===== src/rtl/bsg_xui_pkg.sv =====
// Shared XUI definitions: command encodings and the stall LFSR recurrence.
package bsg_xui_pkg;

    typedef enum logic [2:0] {
        e_xui_write = 3'b000,
        e_xui_read  = 3'b001
    } bsg_xui_cmd_e;

    localparam logic [15:0] lfsr_seed_lp = 16'hACE1;

    // 16-bit Fibonacci LFSR, taps 16,14,13,11 (bits 15,13,12,10)
    function automatic logic [15:0] lfsr_next(input logic [15:0] s);
        return {s[14:0], s[15] ^ s[13] ^ s[12] ^ s[10]};
    endfunction

endpackage


===== src/rtl/bsg_xui_mem_model_lfsr.sv =====
// Free-running 16-bit LFSR that drives the pseudo-random command back-pressure.
module bsg_xui_mem_model_lfsr
    import bsg_xui_pkg::*;
(
    input  logic        clk_i,
    input  logic        reset_i,
    output logic [15:0] lfsr_o
);

    logic [15:0] lfsr_r;

    always_ff @(posedge clk_i) begin
        if (reset_i)
            lfsr_r <= lfsr_seed_lp;
        else
            lfsr_r <= lfsr_next(lfsr_r);
    end

    assign lfsr_o = lfsr_r;

endmodule


===== config.mk =====
export PLATFORM = asap7
export DESIGN_NAME = bsg_xui_mem_model_lfsr
export DESIGN_NICKNAME = d
export VERILOG_FILES = /design/src/rtl/bsg_xui_pkg.sv /design/src/rtl/bsg_xui_mem_model_lfsr.sv
export SDC_FILE = /design/constraint.sdc
export NUM_CORES = 1
export LEC_CHECK = 0
export ABC_CLOCK_PERIOD_IN_PS = 117
export BUFFER_PORTS_ARGS = -buffer_cell BUFx4_ASAP7_75t_R
export CORE_MARGIN = 3
export CORE_UTILIZATION = 44
export CORNER = BC
export CTS_CLUSTER_DIAMETER = 20
export DETAILED_ROUTE_END_ITERATION = 12
export GPL_TIMING_DRIVEN = 0
export PLACE_DENSITY = 0.83
export SLEW_MARGIN = 15
export SYNTH_ARGS = -nofsm -noshare
export SYNTH_HDL_FRONTEND = slang
export SYNTH_SLANG_ARGS = --single-unit

===== constraint.sdc =====
# times in ps, capacitances in fF
create_clock -name clk_i -period 117 [get_ports clk_i]
set_clock_uncertainty 5 [all_clocks]
set_input_delay 5.85 -clock clk_i [delete_from_list [all_inputs] [get_ports clk_i]]
set_output_delay 5.85 -clock clk_i [all_outputs]
set_load 0.5 [all_outputs]

# After elaboration in Yosys (flattened, before gate mapping)
# Index checks and enable logic that the tools add are counted.
[word_totals]
register_bits = 16
inputBits = 2
output_inout_bits = 16
wordCells = 4
[classes]
n_bitwise = 3
[ops]
columns = ["operator", "count"]
rows = [
  ["bitwise XOR 1 bit", 3],
]

# Depth between registers and ports, before layout
# Gate-level depths: netlist (run 1).
[logic_depth]
word_depth = 3
depth_mapped = 3
mapped_depth_nobuf = 3

# Worst setup path after synthesis (run 1)
# OpenSTA, ideal clock, no wires.
[synth_path]
path_type = "reg-to-reg"
from = "register lfsr_r[12] (netlist: lfsr_o[12])"
to = "register lfsr_r[0] (netlist: lfsr_o[0])"
setup_ps = 15.4
arrival_ps = 93.2
required_time_ps = 96.6
path_slack_ps = 3.4
path_stages_with_launch = 4
path_buffers = 0
synth_period_minus_slack_ps = 113.6
path_cell_list = "DFFHQNx1 XOR2x1 XNOR2x1 NAND2x2"
[synth_between]
elab_chain_cells = 2
[synth_lines]
columns = ["element", "line_no", "source"]
rows = [
  ["start: declaration", "bsg_xui_mem_model_lfsr.sv:10", "logic [15:0] lfsr_r;"],
  ["start signal: assignment", "bsg_xui_mem_model_lfsr.sv:14", "lfsr_r <= lfsr_seed_lp;"],
  ["start signal: assignment", "bsg_xui_mem_model_lfsr.sv:16", "lfsr_r <= lfsr_next(lfsr_r);"],
  ["bitwise XOR 1 bit (2 in a row)", "bsg_xui_pkg.sv:13", "return {s[14:0], s[15] ^ s[13] ^ s[12] ^ s[10]};"],
]
# No other way between the ends.
# A chain may end at the register's enable or synchronous reset.

# Worst setup path in the final report (run 1)
[layout_path]
from = "register lfsr_r[10] (netlist: lfsr_o[10])"
to = "output port lfsr_o[10]"
[layout_rtl]
columns = ["element", "line_no", "source"]
rows = [
  ["end: declaration", "bsg_xui_mem_model_lfsr.sv:7", "output logic [15:0] lfsr_o"],
]
# No word-level cell between the ends.

==> metrics.txt, run 1 <==
outcome complete, no violations; Mapped Cells 53; First DRT Iteration DRCs 8; Reg area around 4.7 um2; total iterations of the first detailed-routing run 2; gpl congestion between 0.4 and 0.5; vias in the first global route ~420; RSZ-0062 raised after global routing yes; sequential area share after synthesis 61.9%; Detail Route Antenna Nets 0; CTS Buffer Depth 2; Ys Warns 1; MaxCap Viol Count 0; post-DR wirelength/cell approximately 1.3 um; CTS Sinks 16; DRC 0; Pleak 0.00647 uW; Total Routing Usage GR under 10%; Routed WL 139 um; CTS tree done; DR vias around 420; final setup vio count 0; Vias/cell roughly 3.9; Synth Net Count 55; crit-path max FO 3; Reg clk slew, reported paths just over 20 ps; port bufs 16; FMAX 8620 MHz; post-synthesis register bit count 16; Multi-input gate area ~2.0 um2; DR WL M4 roughly 31 um; Worst-Skew Late Latency about 32 ps; core area 15.5 um2; Core Util, Final between 60% and 70%; max reg flops 16; Starting Density ~49%; endpoint class of the critical path output pin; FP Rows 14; Antenna diodes 0; WP data required around 110 ps; Worst Tran Pin Value ~34 ps; DRT M2 WL between 40 and 50 um; fin crit share 99.2%; average cell area after synthesis around 0.14 um2; Die Footprint between 100 and 150 um2; Min Hold Slack between 6 and 7 ps; Yosys cell types 9; die height slightly above 10 um; most frequent cells in the layout 16 x INVx1, 16 x DFFHQNx1, 13 x BUFx4; Chip Width slightly above 10 um; maximum vdd drop roughly 8800 uV; clk root buf BUFx2; Power Density between 30,000 and 40,000 nW/um2; Max-Slew Margin vs Limit 89.4%; Max Used Layer M5; worst endpoint data arrival time around 110 ps; Mapped Area approximately 7.5 um2; Overflow after GRT 0; HP Class in -> reg; total power between 400 and 500 uW; DR WL M3 approximately 52 um; Final Hold Vio Count 0; final slew viol count 0; largest net degree at the start of global routing 10; H-tree levels 1; crit start category register; area growth from synthesis to layout 43.9%; hpwl dp between 100 and 150 um; filler cell count 82; first-pass GRT wire length approximately 210 um; share of cells above drive strength 1 a little under two fifths; CP Class reg -> out; # nets final 82; minimum clock period after layout roughly 120 ps; # IOs 18; cts bufs inserted 3
==> path summary, 6_finish.rpt <==
kind                   start         end  slack [ps]  cells after the start
setup / recovery  lfsr_o[10]  lfsr_o[10]           1                      2
hold / removal       reset_i   lfsr_o[0]           6                      5
setup reg to reg  lfsr_o[10]   lfsr_o[0]           5                      3
hold reg to reg    lfsr_o[9]  lfsr_o[10]          28                      1
==> worst max-delay path, cell delays in order (launching register included) <==
cell	delay, ps
DFFHQNx1	49
INVx1	10
BUFx4f	14
==> report_power, final <==
| part | internal, uW | switching (uW) | total (uW) |
|---|---|---|---|
| Combinational | 41.7 | 25.6 | 67.3 |
| Sequential | 219 | 12.3 | 232 |
| Clock | 55.3 | 65.2 | 120 |
==> metrics by stage <==
| stage | std cells | setup TNS [ps] | setup slack, ps | instance area (um2) |
|---|---|---|---|---|
| final | 107 | 0 | 0.970 | 10.8 |
| after global routing | 107 | -6.22 | -2.99 | 10.8 |
| after floorplan | 53 | 0 | 3.40 | 7.54 |
| after detailed placement | 97 | -0.788 | -0.788 | 9.99 |
| after CTS | 107 | 0 | 0.0712 | 10.8 |
| after global placement | 97 | -0.395 | -0.395 | 9.99 |
==> what timing repair did <==
action,in CTS,in global routing
setup endpoints to repair,3,3
hold buffers,3,0
hold endpoints to repair,16,0
gates resized for setup,2,1
setup buffers,3,0
==> metal layers <==
layer	vias up	GRT usage (%)
M5	0	0.726
M6	0	0
M1	186	-
M7	-	0
M3	24	2.55
M4	8	2.68
M2	204	2.91
==> cells by family (layout without fill, tap and decap cells) <==
family / after synthesis / in the layout / share of synthesized area, %
buffers and inverters: 18 / 44 / 11.8
DFF: 16 / 16 / 61.9
and+or+nand+nor: 16 / 16 / 19.3
xor gates and xnor gates: 3 / 3 / 6.96
==> cells in the mapped netlist <==
library cell,n,area share [%]
INVx5,1,1.4
NAND2x2,1,1.9
INVx1,16,9.3
BUFx3,1,1.2
NAND2x1,7,8.1
NOR2x1,8,9.3
XNOR2x1,1,2.3
XOR2x1,2,4.6
DFFHQNx1,16,62
==> cell type report <==
class / count / share of cell area, %
inverter: 17 / 7.39
buffer: 1 / 0.806
multi-input combinational: 19 / 18.3
timing repair buffer: 22 / 19.9
clock buffer: 4 / 3.09
sequential: 16 / 43.0
tap: 28 / 7.53
No activity file was read; power rests on OpenSTA's default activity.
==> run 2: changes to the inputs <==
--- a/config.mk
+++ b/config.mk
@@ -14,6 +14,7 @@
 export DETAILED_ROUTE_END_ITERATION = 12
 export GPL_TIMING_DRIVEN = 0
 export PLACE_DENSITY = 0.83
+export RECOVER_POWER = 100
 export SLEW_MARGIN = 15
 export SYNTH_ARGS = -nofsm -noshare
 export SYNTH_HDL_FRONTEND = slang
==> run 2 against run 1 <==
  * Non-clock buffer count unchanged
  * Via count unchanged
  * Sequential power about the same
  * Cell count unchanged
  * Critical path depth unchanged
  * Clock power about the same
  * Largest cell class unchanged
  * Highest routed layer unchanged
==> metrics.txt, run 2 (synthesis results as in run 1) <==
Max stage delay on crit path between 40 and 50 ps; First DRT Iteration DRCs 14; DRC 0; CTS Buffer Depth 2; Core Util, Final between 60% and 70%; max reg flops 16; hold_sp reset_i; CP delay by family, top flip-flops; final setup vio count 0; crit start category register; register-to-register setup slack approximately 5.7 ps; worst-case hold path end point lfsr_o[0]; FMAX around 8700 MHz; vias in the first global route 422; placed inst area 9.99 um2; Multi-input gate area 1.98 um2; maximum vdd drop 8800 uV; outcome complete, no violations; first-pass GRT wire length 210 um; hpwl dp roughly 110 um; Sw Pwr approximately 100 uW; worst path bufs/invs 2; WP data required 106 ps; HP Class in -> reg; Starting Density 48.6%; H-tree levels 1; Pleak 0.00640 uW; # IOs 18; final slew viol count 0; CTS tree done; cts bufs inserted 3; dpl ws -0.788 ps; CTS Sinks 16; post-DR wirelength/cell 1.30 um; die height 10.1 um; CP Class reg -> out; Reg area between 4 and 5 um2; worst reg-to-reg path cell count 3; port bufs 16; DR vias 422; share of cells above drive strength 1 a little under two fifths; total power ~420 uW; sequential share of power 55.4%; Hold Crit Depth 5; Max-Slew Margin vs Limit 89.4%; crit-path cells INVx1 -> BUFx4f; Overflow after GRT 0; FP Rows 14; Total Routing Usage GR approximately 1.7%; R2R Path End lfsr_o[0]; fin crit share 98.7%; clk root buf BUFx2; Routed WL 139 um; core area 15.5 um2; Worst-Skew Late Latency 32 ps; Internal about 320 uW; Detail Route Antenna Nets 0; Power Density 38,700 nW/um2; MaxCap Viol Count 0; Worst path slowest cell DFFHQNx1; Worst Setup Slack, final 1.51 ps; Antenna diodes 0; Comb pwr share about 16%; RSZ-0062 raised after global routing yes; Min Hold Slack approximately 9 ps; largest net degree at the start of global routing 10; most frequent cells in the layout 16 x INVx1, 16 x DFFHQNx1, 13 x BUFx4; Chip Width just over 10 um; Final Hold Vio Count 0; Vias/cell roughly 3.9; Die Footprint slightly above 100 um2; clock power share between 20% and 30%; area growth from synthesis to layout 43.3%; Reg clk slew, reported paths between 20 and 25 ps; total iterations of the first detailed-routing run 2; worst endpoint data arrival time approximately 100 ps; crit-path max FO 3; r2r startpoint lfsr_o[10]; minimum clock period after layout ~120 ps; sw frac roughly 25%; gpl congestion slightly below 0.5; endpoint class of the critical path output pin; Worst Tran Pin Value around 34 ps; # nets final between 80 and 90; fin area between 10 and 15 um2; filler cell count 85
[run 2: cell count changes in the layout (fill, tap and decap cells not counted)]
cell   previous run  this run
BUFx2             6         9
BUFx3             4         1
[run 2: layer usage]
layer	track usage [%]	routed length [um]
M2	2.91	46
M3	2.55	52
M6	0	0
M7	0	0
M4	2.68	31
M5	0.726	9
[run 2: timing repair]
| action | CTS | global route |
|---|---|---|
| setup endpoints to repair | 3 | 3 |
| hold endpoints to repair | 16 | 0 |
| cloned | 0 | 0 |
| gates resized for setup | 2 | 1 |
| hold buffers | 3 | 0 |
| setup buffers | 3 | 0 |
[run 2: how the worst max path moves through the flow]
stage / startpoint / end / slack, ps / cells after the start
6_report: lfsr_o[10] / lfsr_o[10] / 2 / 2
5_1_grt: lfsr_o[13] / lfsr_o[13] / -3 / 2
4_1_cts: lfsr_o[12] / lfsr_o[12] / 0.07 / 2
3_5_place_dp: lfsr_o[10] / lfsr_o[0] / -0.8 / 3
3_3_place_gp: lfsr_o[12] / lfsr_o[0] / -0.4 / 3
2_1_floorplan: lfsr_o[12] / lfsr_o[0] / 3 / 3
[run 2: worst register-to-register path, stage delays in order, from the launching register on]
cell and delay [ps]:
DFFHQNx1 48, XOR2x1 25, XNOR2x1 21, NAND2x2 8
[run 2: cell type report]
| cell class | instances | share of cell area, % |
|---|---|---|
| Inverter | 17 | 7.42 |
| Buffer | 1 | 0.675 |
| Tap cell | 28 | 7.56 |
| Sequential cell | 16 | 43.2 |
| Clock buffer | 4 | 3.10 |
| Timing Repair Buffer | 22 | 19.7 |
| Multi-Input combinational cell | 19 | 18.4 |
[run 2: power by group through the flow]
stage          clock network (uW)  logic [uW]  registers (uW)
5_1_grt                       127        70.5             232
3_3_place_gp                    0        61.5             239
2_1_floorplan                   0        32.1             238
6_report                      120        66.2             231
4_1_cts                       121        69.0             232
3_5_place_dp                    0        61.8             239
[run 2: stage by stage]
step           std cells  TNS [ps]
2_1_floorplan         53         0
3_3_place_gp          97    -0.395
3_5_place_dp          97    -0.788
4_1_cts              107         0
5_1_grt              107     -5.22
6_report             107         0
==> run 3: changes to the inputs <==
--- a/config.mk
+++ b/config.mk
@@ -5,9 +5,9 @@
 export SDC_FILE = /design/constraint.sdc
 export NUM_CORES = 1
 export LEC_CHECK = 0
+export ABC_AREA = 1
 export ABC_CLOCK_PERIOD_IN_PS = 117
 export BUFFER_PORTS_ARGS = -buffer_cell BUFx4_ASAP7_75t_R
-export CORE_MARGIN = 3
 export CORE_UTILIZATION = 44
 export CORNER = BC
 export CTS_CLUSTER_DIAMETER = 20
@@ -15,6 +15,7 @@
 export GPL_TIMING_DRIVEN = 0
 export PLACE_DENSITY = 0.83
 export RECOVER_POWER = 100
+export SKIP_CTS_REPAIR_TIMING = 1
 export SLEW_MARGIN = 15
 export SYNTH_ARGS = -nofsm -noshare
 export SYNTH_HDL_FRONTEND = slang
==> run 3 against run 2 <==
  * Clock power fell by 21%
  * Combinational power is 2% lower
  * Via count up 3.1%
  * Cell count grew 2.8%
  * Global-route usage is 2.4 points higher
  * Sequential power hardly changed
  * Setup slack got worse by 0.48 ps
  * Worst hold slack worse by 1.0 ps
  * Fmax shrank 0.41%
  * Area after synthesis up 3.1%
  * Power fell by 6.8%
  * Largest cell class unchanged
==> metrics.txt, run 3 <==
outcome complete, no violations; Simple-Gate Fraction of Synth Area between 20% and 30%; crit-path max FO 3; Comb pwr share 16.7%; CTS Sinks 16; largest area contributor in the netlist DFFHQNx1; core area about 17 um2; Total Routing Usage GR a little over 4%; clock power share about 24%; MaxCap Viol Count 0; Reg clk slew, reported paths 19 ps; DR WL M4 15 um; Post-synth top cells 16 x DFFHQNx1, 16 x INVx1, 8 x NOR2x1; minimum clock period after layout 116 ps; WP data required 106 ps; RSZ-0062 raised after global routing yes; # nets final 84; most frequent cells in the layout 16 x INVx1, 16 x DFFHQNx1, 12 x BUFx4; die height 6.20 um; share of the synthesized area in the top cell type approximately 60%; fin crit share a little under 100%; CP Class reg -> out; Max stage delay on crit path between 40 and 50 ps; Power Density between 30,000 and 40,000 nW/um2; worst endpoint data arrival time around 110 ps; Sw Pwr a little under 100 uW; Pleak approximately 0.0063 uW; DRT M2 WL ~40 um; area growth from synthesis to layout 40.0%; placed inst area between 10 and 15 um2; hpwl dp ~84 um; Worst path slowest cell DFFHQNx1; Yosys cell types 12; worst path bufs/invs 2; FMAX 8620 MHz; Internal 290 uW; Mapped Cells between 50 and 60; CP delay by family, top flip-flops; Worst-Skew Late Latency a little over 30 ps; final setup vio count 0; Detail Route Antenna Nets 0; First DRT Iteration DRCs 3; cts bufs inserted 3; Async SR Flop Fraction 0%; Chip Width roughly 6.2 um; CTS Buffer Depth 2; Vias/cell between 3 and 4; register-to-register setup slack about 4.6 ps; largest net degree at the start of global routing 11; top_reg_cell synth DFFHQNx1; vias in the first global route around 430; share of cells above drive strength 1 a little under two fifths; sw frac between 20% and 30%; total iterations of the first detailed-routing run 2; post-synthesis adder-cell area fraction 0%; endpoint class of the critical path output pin; CTS tree done; Synth Net Count 58; average cell area after synthesis about 0.14 um2; crit-path cells INVx1 -> BUFx4f; port bufs 16; Die Footprint 38.5 um2; sequential area share after synthesis approximately three fifths; Final Hold Vio Count 0; largest family of logic cells by synthesized area simple AND/OR/NAND/NOR gates; Routed WL approximately 110 um; sequential share of power between 50% and 60%; filler cell count just under 90; DR vias 435; H-tree levels 1; Antenna diodes 0; first-pass GRT wire length roughly 170 um; post-synthesis register bit count 16; maximum vdd drop 8110 uV; setup TNS 0 ps; final slew viol count 0; crit start category register; XOR/XNOR Fraction of Synth Area roughly 4.5%; gpl congestion about 0.49; DRC 0; Ys Warns 1; fin area between 10 and 15 um2; FP Rows 15; Max-Slew Margin vs Limit 87.9%; DR WL M3 45 um; Worst Tran Pin Value 38.8 ps; Area contributors post-synth DFFHQNx1 60%, INVx1 9.0%, NOR2x1 9.0%, NAND2x1 7.9%, NAND2x2 3.8%; post-synthesis compound-gate area fraction around 1.5%; post-DR wirelength/cell about 0.95 um; max reg flops 16; clk root buf BUFx2; # IOs 18; Starting Density 46.1%; Overflow after GRT 0; Mapped Area a little under 8 um2; HP Class in -> reg
## run 3: logic make-up after synthesis
group                     Yosys count
AOI/OAI and AO/OA                   1
xor gates and xnor gates            2
buffers and inverters              20
DFF                                16
and+or+nand+nor                    17
## run 3: worst reg2reg max path, delay by kind of cell, from the launching register on
family | cells | stage delay (ps)
flops | 1 | 48
simple gates | 2 | 16
buf+inv | 1 | 10
xor+xnor | 1 | 26
## run 3: layer usage
metal,GRT usage [%],vias up,part of all wire (%)
M1,-,193,-
M2,7.04,205,37
M3,6.51,26,43
M4,3.75,11,14
M5,3.60,0,4.8
M6,0,0,0
M7,0,-,0
## run 3: power groups by stage
stage,sequential [uW],clock (uW),combinational (uW)
final,229,95.1,65.1
after global routing,230,101,68.9
after CTS,230,95.8,61.4
after detailed placement,237,0,61.2
after global placement,237,0,60.3
after floorplan,236,0,34.6
## run 3: worst paths after layout
| kind | from | to | depth (start not counted) |
|---|---|---|---|
| setup / recovery | lfsr_o[13] | lfsr_o[13] | 2 |
| hold / removal | reset_i | lfsr_o[13] | 5 |
| setup reg to reg | lfsr_o[13] | lfsr_o[0] | 4 |
| hold reg to reg | lfsr_o[5] | lfsr_o[6] | 1 |
## run 3: metrics by stage
stage	utilization, %	total power, uW	cells	hold slack (ps)	setup slack [ps]
after global placement	61.0	297	102	15.6	2.58
after CTS	62.3	387	105	-19.9	-1.26
after global routing	64.6	400	110	8.20	-2.39
after detailed placement	61.0	298	102	15.9	1.99
after floorplan	-	270	56	13.9	4.94
final	64.6	390	110	7.96	1.03
## run 3: layout make-up
| type | instances | area, um2 | area share, % |
|---|---|---|---|
| plain buffers | 1 | 0.0729 | 0.670 |
| multi-input cells | 20 | 2.07 | 19.0 |
| inverters | 19 | 0.919 | 8.45 |
| flip-flops and latches | 16 | 4.67 | 42.9 |
| well taps | 30 | 0.875 | 8.04 |
| clock buffers | 3 | 0.219 | 2.01 |
| repair buffers | 21 | 2.06 | 18.9 |
